===== config.mk =====
export PLATFORM = ihp-sg13g2
export DESIGN_NAME = alu_seq_ctrl
export DESIGN_NICKNAME = d
export VERILOG_FILES = /design/src/rtl/alu_seq_pkg.sv /design/src/rtl/alu8_slice.sv /design/src/rtl/alu_seq_ctrl.sv
export SDC_FILE = /design/constraint.sdc
export NUM_CORES = 1
export LEC_CHECK = 0
export BUFFER_PORTS_ARGS = -buffer_cell sg13g2_buf_2
export CORE_MARGIN = 20
export CORE_UTILIZATION = 40
export CTS_BUF_LIST = sg13g2_buf_8 sg13g2_buf_16
export CTS_CLUSTER_SIZE = 6
export DETAILED_ROUTE_END_ITERATION = 12
export GPL_TIMING_DRIVEN = 1
export SKIP_CTS_REPAIR_TIMING = 1
export SLEW_MARGIN = 40
export SYNTH_ARGS = -nofsm -noshare
export SYNTH_HDL_FRONTEND = slang
export SYNTH_SLANG_ARGS = --single-unit
export TNS_END_PERCENT = 10

===== constraint.sdc =====
create_clock -name clk -period 2.9 [get_ports clk]
set_input_delay 0.58 -clock clk [delete_from_list [all_inputs] [get_ports clk]]
set_output_delay 0.58 -clock clk [all_outputs]
set_load 0.1 [all_outputs]

===== src/rtl/alu_seq_pkg.sv =====
// Shared types and constants for the multi-precision ALU sequencer and its 8-bit slice.
package alu_seq_pkg;

    localparam int unsigned BYTE_W = 8;

    typedef enum logic [2:0] {
        OP_ADD  = 3'd0,
        OP_SUB  = 3'd1,
        OP_RSUB = 3'd2,
        OP_OR   = 3'd3,
        OP_AND  = 3'd4,
        OP_ANDN = 3'd5,
        OP_XOR  = 3'd6,
        OP_XNOR = 3'd7
    } op_t;

    typedef enum logic [1:0] {
        ST_IDLE = 2'd0,
        ST_RUN  = 2'd1,
        ST_DONE = 2'd2
    } state_t;

endpackage


===== src/rtl/alu8_slice.sv =====
// Combinational 8-bit ALU byte slice; produces a 9-bit {carry, sum} per byte.
module alu8_slice
    import alu_seq_pkg::*;
(
    input  op_t               i_op,
    input  logic [BYTE_W-1:0] i_a8,
    input  logic [BYTE_W-1:0] i_b8,
    input  logic              i_cin,
    input  logic              i_first,
    output logic [BYTE_W-1:0] o_sum8,
    output logic              o_cout
);

    logic [BYTE_W:0] w_full;
    logic            w_cin_eff;

    // RSUB inverts the carry only on the least significant byte; upper bytes take the raw ripple carry.
    always_comb begin
        w_full    = '0;
        if (i_first && (i_op == OP_RSUB)) begin
            w_cin_eff = ~i_cin;
        end else begin
            w_cin_eff = i_cin;
        end
        case (i_op)
            OP_ADD:  w_full = {1'b0, i_a8} + {1'b0, i_b8} + {{BYTE_W{1'b0}}, w_cin_eff};
            OP_SUB:  w_full = {1'b0, i_a8} + {1'b0, ~i_b8} + {{BYTE_W{1'b0}}, w_cin_eff};
            OP_RSUB: w_full = {1'b0, ~i_a8} + {1'b0, i_b8} + {{BYTE_W{1'b0}}, w_cin_eff};
            OP_OR:   w_full = {1'b0, i_a8 | i_b8};
            OP_AND:  w_full = {1'b0, i_a8 & i_b8};
            OP_ANDN: w_full = {1'b0, ~i_a8 & i_b8};
            OP_XOR:  w_full = {1'b0, i_a8 ^ i_b8};
            OP_XNOR: w_full = {1'b0, ~(i_a8 ^ i_b8)};
            default: w_full = '0;
        endcase
        o_sum8 = w_full[BYTE_W-1:0];
        o_cout = w_full[BYTE_W];
    end

endmodule


===== src/rtl/alu_seq_ctrl.sv =====
// Runs one NBYTES-wide ALU operation through a single byte slice, LSB first,
// rippling the carry between bytes and registering result/flags at the end.
module alu_seq_ctrl
    import alu_seq_pkg::*;
#(
    parameter int NBYTES = 4,
    parameter int CW     = $clog2(NBYTES) + 1,
    localparam int W     = 8 * NBYTES
) (
    input  logic         clk,
    input  logic         rst_n,
    input  logic         start,
    input  logic [2:0]   op,
    input  logic [W-1:0] a,
    input  logic [W-1:0] b,
    input  logic         c_in,
    output logic         busy,
    output logic         done,
    output logic [W-1:0] result,
    output logic         c_out,
    output logic         zero
);

    state_t            r_state;
    op_t               r_op;
    logic [CW-1:0]     r_cnt;
    logic [W-1:0]      r_a;
    logic [W-1:0]      r_b;
    logic [W-1:0]      r_acc;
    logic [W-1:0]      r_result;
    logic              r_carry;
    logic              r_busy;
    logic              r_done;
    logic              r_c_out;
    logic              r_zero;

    logic [31:0]       w_lo;
    logic [BYTE_W-1:0] w_a8;
    logic [BYTE_W-1:0] w_b8;
    logic [BYTE_W-1:0] w_sum8;
    logic              w_cout;
    logic              w_first;
    logic              w_last;
    logic [W-1:0]      w_acc_next;

    // Select the current byte and merge the slice output into its accumulator slot (slot is zero until written).
    always_comb begin
        w_lo       = 32'(r_cnt) * BYTE_W;
        w_a8       = BYTE_W'(r_a >> w_lo);
        w_b8       = BYTE_W'(r_b >> w_lo);
        w_first    = (r_cnt == '0);
        w_last     = (r_cnt == CW'(NBYTES - 1));
        w_acc_next = r_acc | (W'(w_sum8) << w_lo);
    end

    alu8_slice u_slice (
        .i_op    (r_op),
        .i_a8    (w_a8),
        .i_b8    (w_b8),
        .i_cin   (r_carry),
        .i_first (w_first),
        .o_sum8  (w_sum8),
        .o_cout  (w_cout)
    );

    // Sequencer FSM: latch command in IDLE, one byte per cycle in RUN, one-cycle DONE pulse.
    always_ff @(posedge clk or negedge rst_n) begin
        if (!rst_n) begin
            r_state  <= ST_IDLE;
            r_op     <= OP_ADD;
            r_cnt    <= '0;
            r_a      <= '0;
            r_b      <= '0;
            r_acc    <= '0;
            r_result <= '0;
            r_carry  <= 1'b0;
            r_busy   <= 1'b0;
            r_done   <= 1'b0;
            r_c_out  <= 1'b0;
            r_zero   <= 1'b0;
        end else begin
            case (r_state)
                ST_IDLE: begin
                    if (start) begin
                        r_op    <= op_t'(op);
                        r_a     <= a;
                        r_b     <= b;
                        r_carry <= c_in;
                        r_cnt   <= '0;
                        r_acc   <= '0;
                        r_busy  <= 1'b1;
                        r_state <= ST_RUN;
                    end
                end
                ST_RUN: begin
                    r_acc   <= w_acc_next;
                    r_carry <= w_cout;
                    if (w_last) begin
                        r_cnt    <= '0;
                        r_result <= w_acc_next;
                        r_c_out  <= w_cout;
                        r_zero   <= (w_acc_next == '0);
                        r_done   <= 1'b1;
                        r_state  <= ST_DONE;
                    end else begin
                        r_cnt <= r_cnt + CW'(1);
                    end
                end
                ST_DONE: begin
                    r_done  <= 1'b0;
                    r_busy  <= 1'b0;
                    r_state <= ST_IDLE;
                end
                default: begin
                    r_done  <= 1'b0;
                    r_busy  <= 1'b0;
                    r_state <= ST_IDLE;
                end
            endcase
        end
    end

    assign busy   = r_busy;
    assign done   = r_done;
    assign result = r_result;
    assign c_out  = r_c_out;
    assign zero   = r_zero;

endmodule


==> metrics.txt, run 1 <==
Crit path required time 3140 ps; syn_nets 916; slowest cell delay on critical path 300 ps; failing checks max-fanout violations; Final Hold Fails 0; crit end category register; post-route ant nets 0; fraction of layout cells with a size suffix above 1 0.1585; num ports 107; via count 6944; Buf+Inv Stages, Crit Path 3; area of the multi-input gates 0.007069 mm²; Peak Freq 0.3719 GHz; HPWL after DPL 25240 µm; Fin Setup TNS 0 ps; Setup Skew 5.437 ps; mean post-synth cell area 17.48 µm²; Clock Tree Buf Depth 3; CP dominant cell by count o21ai_1; Clock transition at path regs 20 ps; Initial DRC Count 305; global-route wire length before repair 50250 µm; Nets 1101; crit share post-route 0.9272; Worst-Skew Late Latency 370 ps; Metal4 Usage GRT 0.002742; Cell Area, Placed 0.01580 mm²; clock sinks 141; Avg WL per Cell 30.88 µm; n_taps 0; Simple-Gate Fraction of Synth Area 0.1676; initial antenna violation count 0; Final Setup Violations 0; count of cell types in the netlist 35; 1st-pass router iterations 4; CTS tree done; most frequent cells in the layout dfrbpq_1, buf_2, buf_1; Core ar. 0.03629 mm²; Num CTS Buffers 49; outcome finished, violations left; mux share of post-synthesis cell area 0.1632; vias in the first global route 7222; Die ar. 0.05391 mm²; pre-CTS setup slack 182.9 ps; Compound-Gate Fraction of Synth Area 0.1257; htree depth 5; Slew Limit Fails 0; commonest non-fill, non-tap cell in the layout dfrbpq_1; Overflow after GRT 0; Initial Utilization 0.4071; register area 0.006909 mm²; cell area after synthesis 0.01477 mm²; Rows 50; WP data arrival 2930 ps; MaxCap Viol Count 0; largest net degree at the start of global routing 17; GPL Wtd Cong 0.5305; slowest cell on the critical path dfrbpq_1; area grow syn2layout 17.76%; gr usage total 0.07934; Port Buf Inserts 106; worst-path cell chain buf_2, mux4_1, buf_1, xnor2_1, a21oi_1, nand2b_1, a221oi_1, o21ai_1, a21o_1, a21oi_1, or4_1, buf_1, o21ai_1, o21ai_1; number of remaining DRC errors 0; Slew headroom 0.7166; CP Launch Type register; n_diodes 0; fillers 2107; CP delay by family, top compound AO/OA/AOI/OAI gates; Period minus WS final 2689 ps; xor/xnor share of the synthesized area 0.02161; Ys Warns 1; Vias/cell 6.671; fin util 0.4795; Metal2 Use GR 0.1956; Die X 232.2 µm; Synth Register Bits 141; Top Usage Layer GRT Metal2; HP Class register to register; largest family of logic cells by synthesized area simple AND/OR/NAND/NOR gates; worst-margin pin slew 710.7 ps; Metal3 GRT Util 0.1267; CTS Root Cell buf_8; Die Y 232.2 µm; post-synthesis cell count 845; fin area 0.01740 mm²; final WL 32150 µm; Worst Path Max Fanout 8; max-fanout violation count 1; Seq/Total Area, Yosys 0.4675; type of the worst setup path register to register; final worst slack 211.1 ps
==> synthesized netlist by cell type <==
| library cell | n | area (µm²) |
|---|---|---|
| nor3_1 | 20 | 181.4 |
| nor4_1 | 20 | 217.7 |
| or3_1 | 3 | 38.10 |
| nor2_1 | 87 | 631.4 |
| and4_1 | 2 | 29.03 |
| buf_16 | 2 | 90.72 |
| buf_1 | 57 | 413.7 |
| xor2_1 | 10 | 145.2 |
| and3_2 | 1 | 12.70 |
| nand4_1 | 9 | 97.98 |
| inv_1 | 24 | 130.6 |
| xnor2_1 | 12 | 174.2 |
| nor2b_2 | 1 | 12.70 |
| or2_1 | 7 | 63.50 |
| nand2b_1 | 22 | 199.6 |
| nand3b_1 | 1 | 12.70 |
| nand3_1 | 15 | 136.1 |
| nand2_1 | 51 | 370.1 |
| buf_8 | 1 | 23.59 |
| dfrbpq_1 | 141 | 6907 |
| nor4_2 | 1 | 21.77 |
| or4_1 | 7 | 101.6 |
| buf_4 | 3 | 43.55 |
| buf_2 | 11 | 99.79 |
| a221oi_1 | 14 | 203.2 |
| and2_1 | 23 | 208.7 |
| mux2_1 | 93 | 1687 |
| mux4_1 | 19 | 723.9 |
| a21o_1 | 18 | 228.6 |
| o21ai_1 | 59 | 535.2 |
| a22oi_1 | 6 | 65.09 |
| a21oi_1 | 91 | 825.6 |
| nor2b_1 | 11 | 99.79 |
| and3_1 | 2 | 25.40 |
| nor3_2 | 1 | 16.33 |
==> flip-flops by register name (all words and copies together) (netlist names) <==
register / cells
r_op: 3
r_a: 32
busy: 1
zero: 1
c_out: 1
done: 1
r_acc: 32
r_cnt: 3
r_b: 32
r_state: 2
r_carry: 1
result: 32
==> through the flow <==
stage,std cells,hold WS (ps)
3_5_place_dp,977,278.0
6_report,1041,287.3
5_1_grt,1041,298.7
4_1_cts,1039,284.1
3_3_place_gp,977,271.8
2_1_floorplan,845,260.4
==> worst reg2reg max path, stage by stage (launching register included) <==
cell      delay, ps
dfrbpq_1        300
buf_2           210
mux4_1          290
buf_1           140
xnor2_1         120
a21oi_1         200
nand2b_1        120
a221oi_1         70
o21ai_1         290
a21o_1          190
a21oi_1          70
or4_1           220
buf_1           140
o21ai_1         130
o21ai_1          70
==> cell type report <==
| cell class | instances | share of cell area |
|---|---|---|
| clock inverters | 13 | 0.004067 |
| repair buffers | 208 | 0.09855 |
| inverters | 24 | 0.007509 |
| multi-input cells | 606 | 0.4063 |
| flip-flops and latches | 141 | 0.3971 |
| clock buffers | 49 | 0.08645 |
==> path summary, 6_finish.rpt <==
kind	start	end	slack [ps]	depth (start not counted)
hold / removal	r_acc[30]$_DFFE_PN0P_	r_acc[30]$_DFFE_PN0P_	290	2
max in group asynchronous	rst_n	r_a[24]$_DFFE_PN0P_	1710	4
setup reg to reg	r_cnt[0]$_DFFE_PN0P_	result[31]$_DFFE_PN0P_	210	14
hold reg to reg	r_acc[30]$_DFFE_PN0P_	r_acc[30]$_DFFE_PN0P_	290	2
setup / recovery	r_cnt[0]$_DFFE_PN0P_	result[31]$_DFFE_PN0P_	210	14
min in group asynchronous	rst_n	r_b[6]$_DFFE_PN0P_	490	1
==> cells by family (layout without fill, tap and decap cells) <==
family | Yosys count | in the layout
buffers and inverters | 98 | 294
xor gates and xnor gates | 22 | 22
and+or+nand+nor | 284 | 284
DFF | 141 | 141
AOI/OAI and AO/OA | 188 | 188
muxes | 112 | 112
==> metal layers <==
metal	wire, µm	up-vias
Metal5	39	-
Metal4	1159	5
Metal3	14420	196
Metal2	16530	3237
Metal1	-	3506
Power of run 1 is not shown: default switching activity piles up to over one toggle a cycle in this logic, so the estimate is an artifact.
==> inputs of run 2 (changes only) <==
CORE_ASPECT_RATIO = 1.4   (was not set)
==> metrics.txt, run 2 (synthesized netlist as in run 1, its figures left out) <==
RSZ-0062 raised after global routing false; slowest cell on the critical path or4_1; n_diodes 0; CP Launch Type register; Core ar. 0.03618 mm²; Avg WL per Cell 32.05 µm; Peak Freq 0.3666 GHz; Metal3 GRT Util 0.1224; crit share post-route 0.9407; largest net degree at the start of global routing 17; type of the worst setup path register to register; HPWL after DPL 26060 µm; Port Buf Inserts 106; fraction of layout cells with a size suffix above 1 0.1586; Slew headroom 0.7504; Num CTS Buffers 49; fillers 2081; HP Class register to register; Vias/cell 6.729; Initial Utilization 0.4083; Setup Skew 16.64 ps; pre-CTS setup slack 231.0 ps; Metal2 Use GR 0.2030; Nets 1094; htree depth 5; clock sinks 141; final WL 33140 µm; vias in the first global route 7099; global-route wire length before repair 50360 µm; via count 6958; MaxCap Viol Count 0; Final Hold Fails 0; Period minus WS final 2728 ps; initial antenna violation count 0; Worst Path Max Fanout 8; Worst Setup SP r_cnt[1]$_DFFE_PN0P_; CTS Root Cell buf_8; Buf+Inv Stages, Crit Path 2; n_taps 0; Die ar. 0.05413 mm²; CTS tree done; Final Setup Violations 0; slowest cell delay on critical path 320 ps; CP delay by family, top simple AND/OR/NAND/NOR gates; Cell Area, Placed 0.01576 mm²; register area 0.006907 mm²; Rows 59; Slew Limit Fails 0; R2R Setup Slk 170 ps; post-route ant nets 0; Crit path required time 3160 ps; Worst-Skew Late Latency 380 ps; area grow syn2layout 17.41%; worst-path cell chain buf_1, buf_2, mux4_1, nor2b_1, a21o_1, nand2_1, a21oi_1, o21ai_1, a21oi_1, nor3_1, or4_1, nor4_2, a21o_1; Overflow after GRT 0; commonest non-fill, non-tap cell in the layout dfrbpq_1; Fin Setup TNS 0 ps; Die X 202.4 µm; num ports 107; fin area 0.01735 mm²; Initial DRC Count 413; gr usage total 0.08101; Worst Hold Launch r_acc[29]$_DFFE_PN0P_; most frequent cells in the layout dfrbpq_1, buf_2, mux2_1; area of the multi-input gates 0.007076 mm²; Clock transition at path regs 20 ps; RR Startpoint r_cnt[1]$_DFFE_PN0P_; final worst slack 172.1 ps; 1st-pass router iterations 5; crit end category register; Top Usage Layer GRT Metal2; failing checks max-fanout violations; number of remaining DRC errors 0; outcome finished, violations left; Clock Tree Buf Depth 3; max-fanout violation count 1; Die Y 267.4 µm; WP data arrival 2990 ps; Metal4 Usage GRT 0.008260; GPL Wtd Cong 0.5354; worst-margin pin slew 625.8 ps
==> run 2: changes by cell type in the layout (fill, tap and decap cells not counted) <==
cell	previous run	this run
buf_4	1	0
nor4_1	20	19
nor4_2	1	2
buf_2	109	110
dfrbpq_2	1	0
dfrbpq_1	140	141
nor2b_1	10	11
nor2b_2	2	1
buf_1	98	91
==> run 2: layout make-up <==
cell class              instances  share of cell area
clock buffers                  49             0.08671
clock inverters                13            0.004079
inverters                      24            0.007531
multi-input cells             606              0.4079
flip-flops and latches        141              0.3982
repair buffers                201             0.09560
==> run 2: tightest hold or removal path: cells and delay by family (launching register included) <==
kind	cells	cell delay, ps
compound gates	1	40
simple gates	1	30
flops	1	170
==> run 2: routing by layer <==
metal | wire, µm | part of all wire
Metal5 | 41 | 0.0012
Metal4 | 2156 | 0.065
Metal3 | 14220 | 0.43
Metal2 | 16720 | 0.50
==> run 2: through the flow <==
step | util | instances | hold slack [ps]
after CTS | 0.4791 | 1034 | 281.6
after detailed placement | 0.4356 | 972 | 274.5
after floorplan | - | 845 | 260.4
after global placement | 0.4356 | 972 | 270.7
after global routing | 0.4794 | 1034 | 297.9
final | 0.4794 | 1034 | 284.5
==> run 2: path summary, 6_finish.rpt <==
check                                   endpoint  cells after the start
max reg2reg                     zero$_DFFE_PN0P_                     13
max in group asynchronous     r_b[7]$_DFFE_PN0P_                      4
min                        r_acc[29]$_DFFE_PN0P_                      2
max                             zero$_DFFE_PN0P_                     13
min in group asynchronous    r_b[25]$_DFFE_PN0P_                      2
min reg2reg                r_acc[29]$_DFFE_PN0P_                      2
Power of run 2 is left out for the same reason.
==> inputs of run 3 (changes only) <==
ABC_AREA = 0   (was not set)
SETUP_SLACK_MARGIN = 0.15   (was not set)
clock period = 2.7 ns   (was 2.9 ns; I/O delays follow)
==> metrics.txt, run 3 (synthesized netlist as in run 1, its figures left out) <==
fraction of layout cells with a size suffix above 1 0.1686; Slew headroom 0.7311; Port Buf Inserts 106; Period minus WS final 2535 ps; Core ar. 0.03618 mm²; crit share post-route 0.9388; vias in the first global route 7057; Setup Skew 9.920 ps; R2R Setup Slk 170 ps; R2R cell count 15; Vias/cell 6.795; failing checks max-fanout violations; initial antenna violation count 0; 1st-pass router iterations 5; Clock Tree Buf Depth 3; area grow syn2layout 18.99%; reg2reg end result[31]$_DFFE_PN0P_; largest net degree at the start of global routing 17; num ports 107; most frequent cells in the layout dfrbpq_1, buf_2, buf_1; Num CTS Buffers 49; fillers 2118; type of the worst setup path register to register; GPL Wtd Cong 0.5438; Worst Hold Launch r_acc[30]$_DFFE_PN0P_; clock sinks 141; n_taps 0; global-route wire length before repair 50680 µm; Avg WL per Cell 31.73 µm; WHS Path Cells 2; post-route ant nets 0; CTS Root Cell buf_8; Fin Setup TNS 0 ps; Worst Hold Path EP r_acc[30]$_DFFE_PN0P_; Worst-Skew Late Latency 370 ps; HP Class register to register; worst-margin pin slew 674.3 ps; RSZ-0062 raised after global routing true; WP data arrival 2780 ps; Initial Utilization 0.4083; CP Launch Type register; final WL 33510 µm; n_diodes 0; outcome finished, violations left; max-fanout violation count 1; area of the multi-input gates 0.007091 mm²; Die ar. 0.05413 mm²; fin util 0.4859; Slew Limit Fails 0; MaxCap Viol Count 0; number of remaining DRC errors 0; CTS tree done; Overflow after GRT 0; Rows 59; worst hold slack 282.1 ps; commonest non-fill, non-tap cell in the layout dfrbpq_1; gr usage total 0.08153; Die Y 267.4 µm; Worst Path Max Fanout 7; crit end category register; htree depth 5; Final Hold Fails 0; Initial DRC Count 475; Crit path required time 2950 ps; Die X 202.4 µm; Clock transition at path regs 30 ps; Final Setup Violations 0; register area 0.006911 mm²; via count 7175; Nets 1116; HPWL after DPL 26650 µm; RR Startpoint r_cnt[1]$_DFFE_PN0P_; Peak Freq 0.3945 GHz
[run 3: changes by cell type in the layout (fill, tap and decap cells not counted), sizes merged]
| cell | change |
|---|---|
| buf | +22 |
[run 3: worst max-delay path, cell delays in order, from the launching register on]
cell and delay [ps]:
dfrbpq_2 230, nor3_2 200, and3_2 240, xnor2_1 180, buf_2 150, a21o_1 140, a221oi_1 110, buf_2 120
buf_1 80, or2_1 150, a221oi_1 160, nand3_1 110, or4_1 250, buf_1 140, o21ai_1 100, o21ai_1 60
[run 3: cell type report]
class / count / share of cell area
multi-input cells: 606 / 0.4033
inverters: 24 / 0.007431
repair buffers: 223 / 0.1065
clock buffers: 49 / 0.08556
flip-flops and latches: 141 / 0.3931
clock inverters: 13 / 0.004025
[run 3: through the flow]
stage / instances / setup WS, ps / area, µm²
2_1_floorplan: 845 / 555.4 / 14770
3_3_place_gp: 985 / 183.5 / 15900
3_5_place_dp: 985 / 108.6 / 15900
4_1_cts: 1047 / 86.63 / 17480
5_1_grt: 1056 / 93.02 / 17580
6_report: 1056 / 165.1 / 17580
[run 3: worst max path at each step]
stage                              start                     end  slack, ps  depth (start not counted)
finish              r_cnt[1]$_DFFE_PN0P_  result[31]$_DFFE_PN0P_        170                         15
global route        r_cnt[1]$_DFFE_PN0P_     r_carry$_DFFE_PN0P_         90                         15
CTS                 r_cnt[1]$_DFFE_PN0P_  result[31]$_DFFE_PN0P_         90                         14
detailed placement  r_cnt[1]$_DFFE_PN0P_  result[31]$_DFFE_PN0P_        110                         14
global placement    r_cnt[1]$_DFFE_PN0P_        zero$_DFFE_PN0P_        180                         11
floorplan           r_cnt[0]$_DFFE_PN0P_        zero$_DFFE_PN0P_        560                         16
[run 3: routing by layer]
layer / GRT usage / routed length [µm] / vias to the layer above
Metal1: - / - / 3541
Metal2: 0.2110 / 16930 / 3305
Metal3: 0.1223 / 14160 / 323
Metal4: 0.002834 / 2354 / 6
Metal5: 0 / 55 / -
Power of run 3 is left out for the same reason.
